`src/rtl/alu_seq.sv`:
```
// alu_seq: multi-cycle unsigned ALU with a start/busy/done handshake.
//
// A request is accepted on a rising edge where start=1 and the block is idle.
// op, a and b are latched at that edge. Logic, add and shift ops take a single
// execute step. MUL (shift-add) and DIV (restoring) take WIDTH steps, one
// partial product or quotient bit per step. The result and flags are then
// registered into the outputs and done pulses for one cycle.
//
// Ports:
//   clk     rising-edge clock
//   rst_n   asynchronous active-low reset; aborts any request in flight
//   start   request strobe, sampled only while idle
//   op      opcode (0 ADD, 1 SUB, 2 AND, 3 OR, 4 XOR, 5 NOT, 6 SHL, 7 SHR,
//           8 MUL, 9 DIV, 10-15 illegal)
//   a, b    WIDTH-bit unsigned operands
//   busy    high from the accepting edge until the done cycle ends
//   done    one-cycle pulse; result and flags are valid
//   result  2*WIDTH-bit registered result; holds until the next done
//   carry   ADD carry-out or SUB borrow
//   zero    result is all zeros
//   err     divide by zero or illegal opcode
module alu_seq #(
  parameter int unsigned WIDTH = 8
) (
  input  logic                 clk,
  input  logic                 rst_n,
  input  logic                 start,
  input  logic [3:0]           op,
  input  logic [WIDTH-1:0]     a,
  input  logic [WIDTH-1:0]     b,
  output logic                 busy,
  output logic                 done,
  output logic [2*WIDTH-1:0]   result,
  output logic                 carry,
  output logic                 zero,
  output logic                 err
);

  localparam int unsigned CntW = $clog2(WIDTH + 1);

  localparam logic [3:0] OpAdd = 4'd0;
  localparam logic [3:0] OpSub = 4'd1;
  localparam logic [3:0] OpAnd = 4'd2;
  localparam logic [3:0] OpOr  = 4'd3;
  localparam logic [3:0] OpXor = 4'd4;
  localparam logic [3:0] OpNot = 4'd5;
  localparam logic [3:0] OpShl = 4'd6;
  localparam logic [3:0] OpShr = 4'd7;
  localparam logic [3:0] OpMul = 4'd8;
  localparam logic [3:0] OpDiv = 4'd9;

  localparam logic [WIDTH-1:0] ShiftLimit = WIDTH'(WIDTH);

  typedef enum logic [1:0] {StIdle, StExec, StDone} state_e;

  state_e               state_q, state_d;
  logic [3:0]           op_q, op_d;
  logic [WIDTH-1:0]     a_q, a_d;
  logic [WIDTH-1:0]     b_q, b_d;         // MUL shifts this right as the multiplier
  logic [CntW-1:0]      cnt_q, cnt_d;     // execute steps completed
  logic [2*WIDTH-1:0]   acc_q, acc_d;     // product, or {remainder, quotient} for DIV
  logic [2*WIDTH-1:0]   mcand_q, mcand_d; // MUL multiplicand, shifted left each step
  logic                 cy_q, cy_d;
  logic                 er_q, er_d;
  logic                 busy_q, busy_d;
  logic                 done_q, done_d;
  logic [2*WIDTH-1:0]   result_q, result_d;
  logic                 carry_q, carry_d;
  logic                 zero_q, zero_d;
  logic                 err_q, err_d;

  // Execute-step helpers
  logic [CntW-1:0]      n_steps;
  logic [WIDTH:0]       sum;
  logic [WIDTH:0]       diff;
  logic [WIDTH:0]       rem_sh;
  logic [WIDTH:0]       trial;

  always_comb begin
    // Iterative ops need WIDTH steps; everything else (including DIV by 0) needs one.
    if (op_q == OpMul || (op_q == OpDiv && b_q != '0)) begin
      n_steps = CntW'(WIDTH);
    end else begin
      n_steps = CntW'(1);
    end

    sum    = {1'b0, a_q} + {1'b0, b_q};
    diff   = {1'b0, a_q} - {1'b0, b_q};
    // Restoring divide: shift the next dividend bit into the partial remainder
    // and subtract the divisor; a clear sign bit means the subtraction stands.
    rem_sh = {acc_q[2*WIDTH-1:WIDTH], acc_q[WIDTH-1]};
    trial  = rem_sh - {1'b0, b_q};

    state_d  = state_q;
    op_d     = op_q;
    a_d      = a_q;
    b_d      = b_q;
    cnt_d    = cnt_q;
    acc_d    = acc_q;
    mcand_d  = mcand_q;
    cy_d     = cy_q;
    er_d     = er_q;
    busy_d   = busy_q;
    done_d   = done_q;
    result_d = result_q;
    carry_d  = carry_q;
    zero_d   = zero_q;
    err_d    = err_q;

    unique case (state_q)
      StIdle: begin
        if (start) begin
          state_d = StExec;
          op_d    = op;
          a_d     = a;
          b_d     = b;
          cnt_d   = '0;
          acc_d   = (op == OpDiv) ? {{WIDTH{1'b0}}, a} : '0;
          mcand_d = {{WIDTH{1'b0}}, a};
          cy_d    = 1'b0;
          er_d    = 1'b0;
          busy_d  = 1'b1;
        end
      end

      StExec: begin
        if (cnt_q == n_steps) begin
          state_d  = StDone;
          result_d = acc_q;
          carry_d  = cy_q;
          err_d    = er_q;
          zero_d   = (acc_q == '0);
          done_d   = 1'b1;
        end else begin
          cnt_d = cnt_q + CntW'(1);
          case (op_q)
            OpAdd: begin
              acc_d = {{(WIDTH-1){1'b0}}, sum};
              cy_d  = sum[WIDTH];
            end
            OpSub: begin
              acc_d = {{WIDTH{1'b0}}, diff[WIDTH-1:0]};
              cy_d  = diff[WIDTH];
            end
            OpAnd: acc_d = {{WIDTH{1'b0}}, a_q & b_q};
            OpOr:  acc_d = {{WIDTH{1'b0}}, a_q | b_q};
            OpXor: acc_d = {{WIDTH{1'b0}}, a_q ^ b_q};
            OpNot: acc_d = {{WIDTH{1'b0}}, ~a_q};
            OpShl: acc_d = (b_q >= ShiftLimit) ? '0 : {{WIDTH{1'b0}}, a_q << b_q};
            OpShr: acc_d = (b_q >= ShiftLimit) ? '0 : {{WIDTH{1'b0}}, a_q >> b_q};
            OpMul: begin
              if (b_q[0]) begin
                acc_d = acc_q + mcand_q;
              end
              mcand_d = mcand_q << 1;
              b_d     = b_q >> 1;
            end
            OpDiv: begin
              if (b_q == '0) begin
                acc_d = {a_q, {WIDTH{1'b1}}};
                er_d  = 1'b1;
              end else if (!trial[WIDTH]) begin
                acc_d = {trial[WIDTH-1:0], acc_q[WIDTH-2:0], 1'b1};
              end else begin
                acc_d = {rem_sh[WIDTH-1:0], acc_q[WIDTH-2:0], 1'b0};
              end
            end
            default: begin
              acc_d = '0;
              er_d  = 1'b1;
            end
          endcase
        end
      end

      StDone: begin
        state_d = StIdle;
        done_d  = 1'b0;
        busy_d  = 1'b0;
      end

      default: state_d = StIdle;
    endcase
  end

  always_ff @(posedge clk or negedge rst_n) begin
    if (!rst_n) begin
      state_q  <= StIdle;
      op_q     <= '0;
      a_q      <= '0;
      b_q      <= '0;
      cnt_q    <= '0;
      acc_q    <= '0;
      mcand_q  <= '0;
      cy_q     <= 1'b0;
      er_q     <= 1'b0;
      busy_q   <= 1'b0;
      done_q   <= 1'b0;
      result_q <= '0;
      carry_q  <= 1'b0;
      zero_q   <= 1'b0;
      err_q    <= 1'b0;
    end else begin
      state_q  <= state_d;
      op_q     <= op_d;
      a_q      <= a_d;
      b_q      <= b_d;
      cnt_q    <= cnt_d;
      acc_q    <= acc_d;
      mcand_q  <= mcand_d;
      cy_q     <= cy_d;
      er_q     <= er_d;
      busy_q   <= busy_d;
      done_q   <= done_d;
      result_q <= result_d;
      carry_q  <= carry_d;
      zero_q   <= zero_d;
      err_q    <= err_d;
    end
  end

  assign busy   = busy_q;
  assign done   = done_q;
  assign result = result_q;
  assign carry  = carry_q;
  assign zero   = zero_q;
  assign err    = err_q;

endmodule

```
`config.mk`:
```
export PLATFORM = asap7
export DESIGN_NAME = alu_seq
export DESIGN_NICKNAME = d
export VERILOG_FILES = /design/src/rtl/alu_seq.sv
export SDC_FILE = /design/constraint.sdc
export NUM_CORES = 1
export LEC_CHECK = 0
export ABC_AREA = 1
export BUFFER_PORTS_ARGS = -buffer_cell BUFx2_ASAP7_75t_R
export CORE_ASPECT_RATIO = 0.6
export CORE_UTILIZATION = 42
export CORNER = TC
export DETAILED_ROUTE_END_ITERATION = 16
export GPL_TIMING_DRIVEN = 0
export SYNTH_ARGS = -nofsm -noshare
export SYNTH_HDL_FRONTEND = slang
export SYNTH_SLANG_ARGS = --single-unit
export TNS_END_PERCENT = 5
```
`constraint.sdc`:
```
# times in ps, capacitances in fF
create_clock -name clk -period 420 [get_ports clk]
set_clock_uncertainty 5 [all_clocks]
set_input_delay 42 -clock clk [delete_from_list [all_inputs] [get_ports clk]]
set_output_delay 42 -clock clk [all_outputs]
set_load 1 [all_outputs]
```
==> results.py, run 1 <==
metrics = {
    "status": {
        "outcome": "finished, violations left",
        "violations": "negative setup slack",
    },
    "setup_path": {
        "critPathMaxFanout": 5,
        "start_kind": "flip-flop",
        "critical_path_class": "flip-flop to flip-flop",
        "crit_arrival_ps": 479,
        "worstSetupEndpointType": "flip-flop",
        "required_ps": 454,
    },
    "final_layout": {
        "num-fill-cells": 1506,
        "nNetsFinal": 1185,
        "syn_to_final_growth_pct": 14.2,
        "finalCoreUtilization_pct": 48.9,
        "antennaDiodeCount": 0,
        "drive_gt1_share_pct": 25.2,
    },
    "yosys": {
        "synth_area_leaders": "DFFASRHQNx1 (26%), NOR2x1 (10%), AO21x1 (7.7%)",
        "yosys_warnings": 1,
        "synth_area_um2": 116,
        "syn_avg_cell_area_um2": 0.118,
        "syn-instance-count": 984,
        "synth.most_common_cell": "NOR2x1",
        "ys.flop_type": "DFFASRHQNx1",
        "async_reset_ff_share_pct": 100,
        "synth_seq_cells": 81,
        "synth_cell_type_count": 42,
        "yosysSeqAreaShare_pct": 26.4,
        "yosys.area.top_type": "DFFASRHQNx1",
        "synthTopCellsByCount": "NOR2x1 (133), INVx1 (132), AO21x1 (103)",
        "netlist.area_leader.share_pct": 26.4,
    },
    "drt": {
        "first_pass_iters": 4,
        "wl_um": 3090,
        "wl_m2_um": 1400,
        "ant_nets": 0,
        "drc": 0,
        "avgViaCountPerCell": 7.55,
        "wl_per_cell_um": 2.47,
        "wl_m3_um": 1250,
        "first_iter_violations": 151,
        "wl_m4_um": 403,
        "num_vias": 9446,
    },
    "sta": {
        "grt_setup_unrepaired": "yes",
        "fin_crit_ps": 445,
        "fmax_mhz": 2240,
        "finalHoldViolCount": 0,
        "setup_viol": 15,
        "tightest_slew_ps": 90.2,
        "finalCritPeriodShare_pct": 106,
        "drv_slew": 0,
        "layout_setup_ws_ps": -25.5,
        "max_slew_margin_pct": 71.8,
    },
    "power": {
        "switching_share_pct": 52.7,
        "intPower_uw": 1120,
        "vdd_ir_drop_max_mv": 4.83,
        "power.density_nw_per_um2": 17800,
        "pwr-share-clk_pct": 7.7,
        "switchingPower_uw": 1250,
        "seqPwrFrac_pct": 16.8,
        "power_frac_comb_pct": 75.5,
        "p_leak_uw": 0.103,
        "totalPowerFinal_uw": 2370,
    },
    "floorplanning": {
        "coreArea_um2": 272,
        "die_y_um": 14.9,
        "dieWidth_um": 23.5,
        "num_rows": 47,
        "start_util_pct": 42.8,
        "die_area_um2": 350,
        "ios": 44,
    },
    "cts": {
        "clock-root-buffer": "BUFx8",
        "path_clk_slew_ps": 19,
        "cts_max_path_buffers": 2,
        "numCtsBuffers": 9,
        "clock_sinks": 81,
        "htreeDepth": 3,
        "cts_tree": "built",
        "insertion_delay_ps": 58,
    },
    "global_route": {
        "grt_pass1_vias": 8028,
        "grt_pass1_wl_um": 4650,
        "track_usage_pct": 10.8,
        "grt_max_degree": 41,
        "overflow": 0,
    },
    "placed_design": {
        "io_buffers": 43,
        "dp_hpwl_um": 2510,
        "place_congestion": 0.617,
    },
    "job": {
        "cap_viol_max_count": 0,
    },
    "worst_hold_path": {
        "worstHoldPathType": "primary input to async pin",
    },
}
[critical path, cell delays in order (launching register included)]
cell and delay [ps]:
DFFASRHQNx1 65, BUFx6f 26, NOR2x2 12, OA21x2 24, OA21x2 25, OA211x2 35
NOR2x2 12, AO21x1 22, OAI21x1 14, FAx1 52, OR3x1 34, OA21x2 20
NAND3x1 14, NOR2x1 17, NAND3x1 17, OAI21x1 14, AOI21x1 14
[placed cells by master, fill, tap and decap left out, drive strengths merged, types with 53 or more instances in the layout]
master     netlist  final
INV            135    139
BUF             50    139
NOR2           135    135
AO21           111    111
NAND2           97     97
DFFASRHQN       81     81
TIEHI            1     81
OAI21           77     77
AOI21           62     62
AND2            53     53
[cells by family after synthesis]
kind of cell | count (synthesis) | synth area share, %
compound gates | 305 | 28.5
xor+xnor | 35 | 4.82
fa+ha+maj | 13 | 2.03
buf+inv | 185 | 8.76
flops | 81 | 26.4
other cells | 1 | 0.0376
simple gates | 364 | 29.5
[through the flow]
stage	instances	setup slack [ps]	setup TNS, ps	instance area [µm²]	hold slack (ps)
final	1251	-25.5	-73.6	133	8.17
after global routing	1251	-35.4	-326	133	6.72
after CTS	1248	-22.2	-30.7	132	0.203
after detailed placement	1203	-69.4	-2699	127	34.2
after global placement	1201	-68.1	-2577	126	52.7
after floorplan	1064	-27.0	-187	120	15.8
[worst paths after layout]
kind                                     from                   end  slack, ps  depth (start not counted)
min in group clk                         b[7]    b_q[7]$_DFFE_PN0P_         16                          3
max                        b_q[1]$_DFFE_PN0P_  acc_q[7]$_DFFE_PN0P_        -25                         16
min reg2reg                  zero$_DFFE_PN0P_      zero$_DFFE_PN0P_         52                          1
min                                     rst_n    b_q[0]$_DFFE_PN0P_          8                          3
max reg2reg                b_q[1]$_DFFE_PN0P_  acc_q[7]$_DFFE_PN0P_        -25                         16
max in group asynchronous               rst_n      er_q$_DFFE_PN0P_        324                          4
[flip-flops by register name (all words and copies together), names as in the netlist]
signal and count:
acc_q 16, mcand_q 16, result 16, a_q 8
b_q 8, cnt_q 4, op_q 4, state_q 2
busy 1, carry 1, cy_q 1, done 1
er_q 1, err 1, zero 1
[repair_timing]
| action | in CTS | in global routing |
|---|---|---|
| endpoints found under the setup margin | 56 | 43 |
| hold endpoints to repair | 14 | 3 |
| pin swaps | 13 | 5 |
| resized for setup | 24 | 9 |
| setup buffers | 20 | 0 |
| hold buffers | 10 | 3 |
[power by group through the flow]
stage | combinational (µW) | sequential, µW | clock, µW
2_1_floorplan | 1450 | 394 | 0
3_3_place_gp | 1680 | 409 | 0
3_5_place_dp | 1690 | 410 | 0
4_1_cts | 1770 | 399 | 185
5_1_grt | 1860 | 405 | 193
6_report | 1790 | 399 | 182
[per-layer routing]
metal  share of wire, %  track usage [%]  up-vias
M1                    -                -     3449
M2                   45             30.4     5242
M3                   41             17.6      694
M4                   13             3.59       57
M5                  1.1             1.44        4
M6                0.032                0        0
M7                    0                0        -
[cell type report]
class                      count  area (µm²)  area share, %
buffer                        50        4.96           3.73
clock buffer                  11        1.95           1.47
clock inverter                 4       0.321          0.241
inverter                     135        6.07           4.56
multi-input combinational    717        75.9           57.1
sequential                    81        30.7           23.1
tap                           94        2.74           2.06
tie                           81        3.54           2.67
timing repair buffer          78        6.78           5.10
Note: power is estimated with default switching activity, not from simulation.
==> run 2: changes to the inputs <==
Settings changed: ABC_AREA 1 to unset.
==> results.py, run 2 <==
metrics = {
    "placed_design": {
        "post-place-ws_ps": -142,
        "placed_area_um2": 117,
        "dp_hpwl_um": 2530,
        "io_buffers": 43,
        "place_congestion": 0.637,
    },
    "yosys": {
        "netlist.area_leader.share_pct": 28.6,
        "yosys.area.top_type": "DFFASRHQNx1",
        "yosys_warnings": 1,
        "synth_seq_cells": 81,
        "syn-instance-count": 844,
        "ys.flop_type": "DFFASRHQNx1",
        "syn_avg_cell_area_um2": 0.127,
        "synthTopCellsByCount": "DFFASRHQNx1 (81), AO21x1 (80), INVx1 (73)",
        "synth.most_common_cell": "DFFASRHQNx1",
        "synth_area_um2": 107,
        "synth_cell_type_count": 45,
        "yosysSeqAreaShare_pct": 28.6,
        "synth_area_leaders": "DFFASRHQNx1 (29%), AO21x1 (6.5%), OA21x2 (4.9%)",
        "async_reset_ff_share_pct": 100,
    },
    "final_layout": {
        "syn_to_final_growth_pct": 14.9,
        "antennaDiodeCount": 0,
        "nNetsFinal": 1045,
        "layout_commonest_cell": "BUFx2",
        "final_cell_mix": "BUFx2 (116), DFFASRHQNx1 (81), TIEHIx1 (81), AO21x1 (79), INVx1 (67)",
        "fin_area_um2": 123,
        "drive_gt1_share_pct": 40.5,
    },
    "setup_path": {
        "critical_path_class": "flip-flop to flip-flop",
        "r2r_slack_ps": -111,
        "crit_top_cell": "MAJx2",
        "critPathMaxFanout": 2,
        "reg2reg_depth": 15,
        "r2r-end": "acc_q[7]$_DFFE_PN0P_",
        "start_kind": "flip-flop",
        "path_cells": "OR2x2 -> MAJx2 -> MAJx2 -> MAJx2 -> MAJx2 -> MAJx2 -> MAJx2 -> INVx2 -> FAx1 -> OA33x2 -> OA211x2 -> OA211x2 -> AND4x1 -> OA211x2 -> OAI22x1",
        "required_ps": 469,
        "slowest_stage": "DFFASRHQNx1",
        "max_stage_delay_ps": 69,
        "rr_startpoint": "a_q[0]$_DFFE_PN0P_",
        "worstSetupEndpointType": "flip-flop",
        "crit_arrival_ps": 580,
    },
    "drt": {
        "first_iter_violations": 322,
        "wl_per_cell_um": 2.93,
        "avgViaCountPerCell": 8.38,
        "first_pass_iters": 4,
        "ant_nets": 0,
        "wl_um": 3240,
        "num_vias": 9284,
        "drc": 0,
    },
    "cts": {
        "clock_sinks": 81,
        "cts_max_path_buffers": 2,
        "path_clk_slew_ps": 27,
        "insertion_delay_ps": 70,
        "htreeDepth": 3,
        "numCtsBuffers": 9,
        "cts_tree": "built",
        "clock-root-buffer": "BUFx4",
    },
    "floorplanning": {
        "ios": 44,
        "start_util_pct": 42.9,
        "die_area_um2": 325,
        "die_y_um": 14.4,
        "coreArea_um2": 250,
        "num_rows": 45,
        "dieWidth_um": 22.6,
    },
    "worst_hold_path": {
        "worstHoldPathType": "primary input to flip-flop",
        "hold_start": "a[3]",
        "holdPathEnd": "mcand_q[3]$_DFFE_PN0P_",
        "min_path_cells": 3,
    },
    "sta": {
        "setup_viol": 13,
        "fin_crit_ps": 531,
        "finalHoldViolCount": 0,
        "layout_setup_ws_ps": -111,
        "max_slew_margin_pct": 67.8,
        "tightest_slew_ps": 103,
        "drv_slew": 0,
        "grt_setup_unrepaired": "yes",
        "tns_ps": -293,
        "fmax_mhz": 1880,
        "hold_ws_ps": 7.81,
        "finalCritPeriodShare_pct": 126,
    },
    "job": {
        "cap_viol_max_count": 0,
    },
    "global_route": {
        "grt_max_degree": 43,
        "track_usage_pct": 12.0,
        "grt_pass1_wl_um": 4680,
        "grt_pass1_vias": 7629,
        "overflow": 0,
    },
    "power": {
        "switching_share_pct": 46.6,
        "switchingPower_uw": 1050,
        "vdd_ir_drop_max_mv": 4.17,
        "seqPwrFrac_pct": 18.1,
        "intPower_uw": 1200,
        "p_leak_uw": 0.0984,
        "pwr-share-clk_pct": 6.6,
        "power.density_nw_per_um2": 18300,
        "power_frac_comb_pct": 75.3,
    },
    "status": {
        "outcome": "finished, violations left",
        "violations": "negative setup slack",
    },
}
[run 2: area by class of cell]
| class | count | area, µm² |
|---|---|---|
| Inverter | 76 | 3.56 |
| Tie cell | 81 | 3.54 |
| Fill cell | 1321 | 127 |
| Tap cell | 90 | 2.62 |
| Multi-Input combinational cell | 614 | 67.8 |
| Clock buffer | 13 | 1.44 |
| Clock inverter | 3 | 0.277 |
| Timing Repair Buffer | 78 | 6.90 |
| Sequential cell | 81 | 30.7 |
| Buffer | 72 | 6.37 |
[run 2: repair_timing]
action / 4_1_cts / 5_1_grt
hold buffers: 9 / 8
gates resized for setup: 37 / 8
setup buffers: 11 / 5
pin swaps: 17 / 7
cloned: 0 / 0
hold endpoints to repair: 50 / 8
endpoints found under the setup margin: 55 / 61
[run 2: stage by stage]
| stage | util (%) | total power [µW] | cells |
|---|---|---|---|
| 5_1_grt | 49.3 | 2330 | 1108 |
| 3_5_place_dp | 47.0 | 2000 | 1059 |
| 6_report | 49.3 | 2260 | 1108 |
| 4_1_cts | 48.8 | 2210 | 1095 |
| 3_3_place_gp | 46.6 | 2000 | 1057 |
| 2_1_floorplan | - | 1740 | 924 |
[run 2: how the worst max path moves through the flow]
| stage | start | endpoint | slack (ps) |
|---|---|---|---|
| final | a_q[0]$_DFFE_PN0P_ | acc_q[7]$_DFFE_PN0P_ | -111 |
| after global routing | a_q[0]$_DFFE_PN0P_ | acc_q[7]$_DFFE_PN0P_ | -120 |
| after CTS | a_q[0]$_DFFE_PN0P_ | acc_q[7]$_DFFE_PN0P_ | -107 |
| after detailed placement | a_q[0]$_DFFE_PN0P_ | acc_q[7]$_DFFE_PN0P_ | -142 |
| after global placement | b_q[1]$_DFFE_PN0P_ | acc_q[7]$_DFFE_PN0P_ | -143 |
| after floorplan | b_q[1]$_DFFE_PN0P_ | acc_q[7]$_DFFE_PN0P_ | -117 |
[run 2: cells by family (layout without fill, tap and decap cells)]
family | after synthesis | in the layout | share of synthesized area (%)
xor gates and xnor gates | 48 | 48 | 7.18
AOI/OAI and AO/OA | 270 | 270 | 28.6
buffers and inverters | 148 | 242 | 8.29
and+or+nand+nor | 260 | 260 | 22.2
DFF | 81 | 81 | 28.6
other | 1 | 81 | 0.0408
adders and majority gates | 36 | 36 | 5.01
[run 2: power by group through the flow]
| stage | Combinational (µW) | Clock, µW | Sequential (µW) |
|---|---|---|---|
| floorplan | 1330 | 0 | 406 |
| global placement | 1580 | 0 | 418 |
| detailed placement | 1590 | 0 | 418 |
| CTS | 1650 | 153 | 407 |
| global route | 1750 | 161 | 412 |
| finish | 1700 | 150 | 408 |
[run 2: critical path, delay by kind of cell (launching register included)]
family | cells | cell delay [ps]
fa+ha+maj | 7 | 212
flops | 1 | 69
compound gates | 5 | 170
buf+inv | 1 | 9
simple gates | 2 | 48
[run 2: routing by layer]
| metal | routed length [µm] | up-vias | global-route usage (%) |
|---|---|---|---|
| M7 | 0 | - | 0 |
| M4 | 534 | 41 | 5.95 |
| M2 | 1390 | 5199 | 33.1 |
| M5 | 37 | 4 | 1.82 |
| M1 | - | 3229 | - |
| M6 | 1 | 0 | 0 |
| M3 | 1280 | 811 | 18.5 |
==> run 3: changes to the inputs <==
Clock period 420 ps to 460 ps, I/O delays scaled along.
==> results.py, run 3 (synthesized netlist as in run 2, its figures left out) <==
metrics = {
    "placed_design": {
        "place_congestion": 0.637,
        "io_buffers": 43,
        "dp_hpwl_um": 2530,
    },
    "job": {
        "cap_viol_max_count": 0,
    },
    "global_route": {
        "overflow": 0,
        "grtUsagem2_pct": 33.2,
        "grt_pass1_vias": 7575,
        "track_usage_pct": 11.9,
        "use_m3_pct": 18.3,
        "use_m4_pct": 5.89,
        "grt_pass1_wl_um": 4650,
        "grt-busiest-layer": "M2",
        "grt_max_degree": 43,
    },
    "setup_path": {
        "cp-startpoint": "a_q[0]$_DFFE_PN0P_",
        "crit_end": "acc_q[7]$_DFFE_PN0P_",
        "start_kind": "flip-flop",
        "rr_startpoint": "a_q[0]$_DFFE_PN0P_",
        "critical_path_class": "flip-flop to flip-flop",
        "worstSetupEndpointType": "flip-flop",
        "required_ps": 509,
        "r2r_slack_ps": -71,
        "reg2reg_depth": 15,
        "r2r-end": "acc_q[7]$_DFFE_PN0P_",
        "crit_arrival_ps": 580,
        "critPathMaxFanout": 2,
    },
    "drt": {
        "drc": 0,
        "wl_per_cell_um": 2.96,
        "num_vias": 9267,
        "first_iter_violations": 311,
        "ant_nets": 0,
        "first_pass_iters": 4,
        "wl_um": 3220,
        "avgViaCountPerCell": 8.54,
    },
    "power": {
        "pwr-share-clk_pct": 6.9,
        "seqPwrFrac_pct": 18.6,
        "vdd_ir_drop_max_mv": 3.78,
        "switching_share_pct": 47.3,
        "p_leak_uw": 0.0934,
        "switchingPower_uw": 948,
        "power.density_nw_per_um2": 16700,
        "power_frac_comb_pct": 74.5,
        "intPower_uw": 1060,
    },
    "final_layout": {
        "final_cell_mix": "BUFx2 (110), DFFASRHQNx1 (81), TIEHIx1 (81), AO21x1 (80), INVx1 (70)",
        "drive_gt1_share_pct": 38.6,
        "syn_to_final_growth_pct": 12.0,
        "num-fill-cells": 1330,
        "nNetsFinal": 1022,
        "finalCoreUtilization_pct": 48.1,
        "layout_commonest_cell": "BUFx2",
        "antennaDiodeCount": 0,
    },
    "floorplanning": {
        "dieWidth_um": 22.6,
        "ios": 44,
        "num_rows": 45,
        "die_y_um": 14.4,
        "die_area_um2": 325,
        "start_util_pct": 42.9,
        "coreArea_um2": 250,
    },
    "cts": {
        "insertion_delay_ps": 70,
        "cts_tree": "built",
        "path_clk_slew_ps": 27,
        "cts_max_path_buffers": 2,
        "htreeDepth": 3,
        "clock-root-buffer": "BUFx4",
        "numCtsBuffers": 9,
        "clock_sinks": 81,
    },
    "sta": {
        "max_slew_margin_pct": 64.3,
        "fmax_mhz": 1880,
        "hold_ws_ps": 6.15,
        "setup_viol": 2,
        "finalCritPeriodShare_pct": 116,
        "finalHoldViolCount": 0,
        "layout_setup_ws_ps": -71.4,
        "grt_setup_unrepaired": "yes",
        "drv_slew": 0,
        "tns_ps": -126,
        "fin_crit_ps": 531,
        "tightest_slew_ps": 114,
    },
    "status": {
        "outcome": "finished, violations left",
        "violations": "negative setup slack",
    },
    "worst_hold_path": {
        "worstHoldPathType": "primary input to flip-flop",
    },
}
-- run 3: changes by cell type in the layout (fill, tap and decap cells not counted), moves of 2 or more --
| cell | before | now |
|---|---|---|
| AND2x4 | 2 | 0 |
| INVx1 | 67 | 70 |
| BUFx12f | 2 | 0 |
| BUFx2 | 116 | 110 |
| BUFx6f | 12 | 4 |
| AND2x2 | 39 | 41 |
| BUFx3 | 18 | 11 |
| INVx4 | 4 | 1 |
-- run 3: area by class of cell --
class	count	area (µm²)	area share, %
Timing Repair Buffer	55	4.83	4.02
Sequential cell	81	30.7	25.6
Tie cell	81	3.54	2.95
Clock buffer	13	1.44	1.20
Inverter	76	3.41	2.84
Clock inverter	3	0.277	0.231
Tap cell	90	2.62	2.18
Multi-Input combinational cell	614	67.6	56.3
Buffer	72	5.70	4.74
-- run 3: worst min path at each step --
stage	startpoint	endpoint	slack (ps)	cells past startpoint
after CTS	b[6]	b_q[6]$_DFFE_PN0P_	2	3
final	op[3]	op_q[3]$_DFFE_PN0P_	6	3
after floorplan	rst_n	a_q[0]$_DFFE_PN0P_	20	0
after global placement	er_q$_DFFE_PN0P_	er_q$_DFFE_PN0P_	55	1
after detailed placement	cy_q$_DFFE_PN0P_	cy_q$_DFFE_PN0P_	54	1
after global routing	b[3]	b_q[3]$_DFFE_PN0P_	0.6	3
-- run 3: power groups by stage --
stage / registers (µW) / logic (µW) / clock network [µW]
CTS: 372 / 1470 / 139
global placement: 382 / 1450 / 0
finish: 374 / 1490 / 138
detailed placement: 382 / 1450 / 0
floorplan: 370 / 1220 / 0
global route: 377 / 1540 / 147
-- run 3: timing repair --
item	CTS	global route
setup buffers	5	0
endpoints found under the hold margin	45	1
endpoints found under the setup margin	9	28
pin swaps	3	4
gates resized for setup	5	4
hold buffers	4	1
-- run 3: stage by stage --
stage | power [µW] | setup slack [ps] | cells | area (µm²)
after floorplan | 1590 | -77.1 | 924 | 111
after global placement | 1830 | -103 | 1057 | 117
after detailed placement | 1830 | -102 | 1059 | 117
after CTS | 1980 | -67.4 | 1084 | 120
after global routing | 2070 | -78.6 | 1085 | 120
final | 2000 | -71.4 | 1085 | 120
-- run 3: worst max-delay path, stage by stage (launching register included) --
cell	delay, ps
DFFASRHQNx1	68
OR2x2	31
MAJx2	27
MAJx2	32
MAJx2	31
MAJx2	30
MAJx2	30
MAJx2	27
INVx2	9
FAx1	35
OA33x2	44
OA211x2	36
OA211x2	37
AND4x1	17
OA211x2	37
OAI22x1	15
-- run 3: per-layer routing --
layer	vias up	wire length (µm)
M7	-	0
M6	0	1
M5	2	36
M4	48	534
M3	840	1260
M2	5193	1390
M1	3184	-
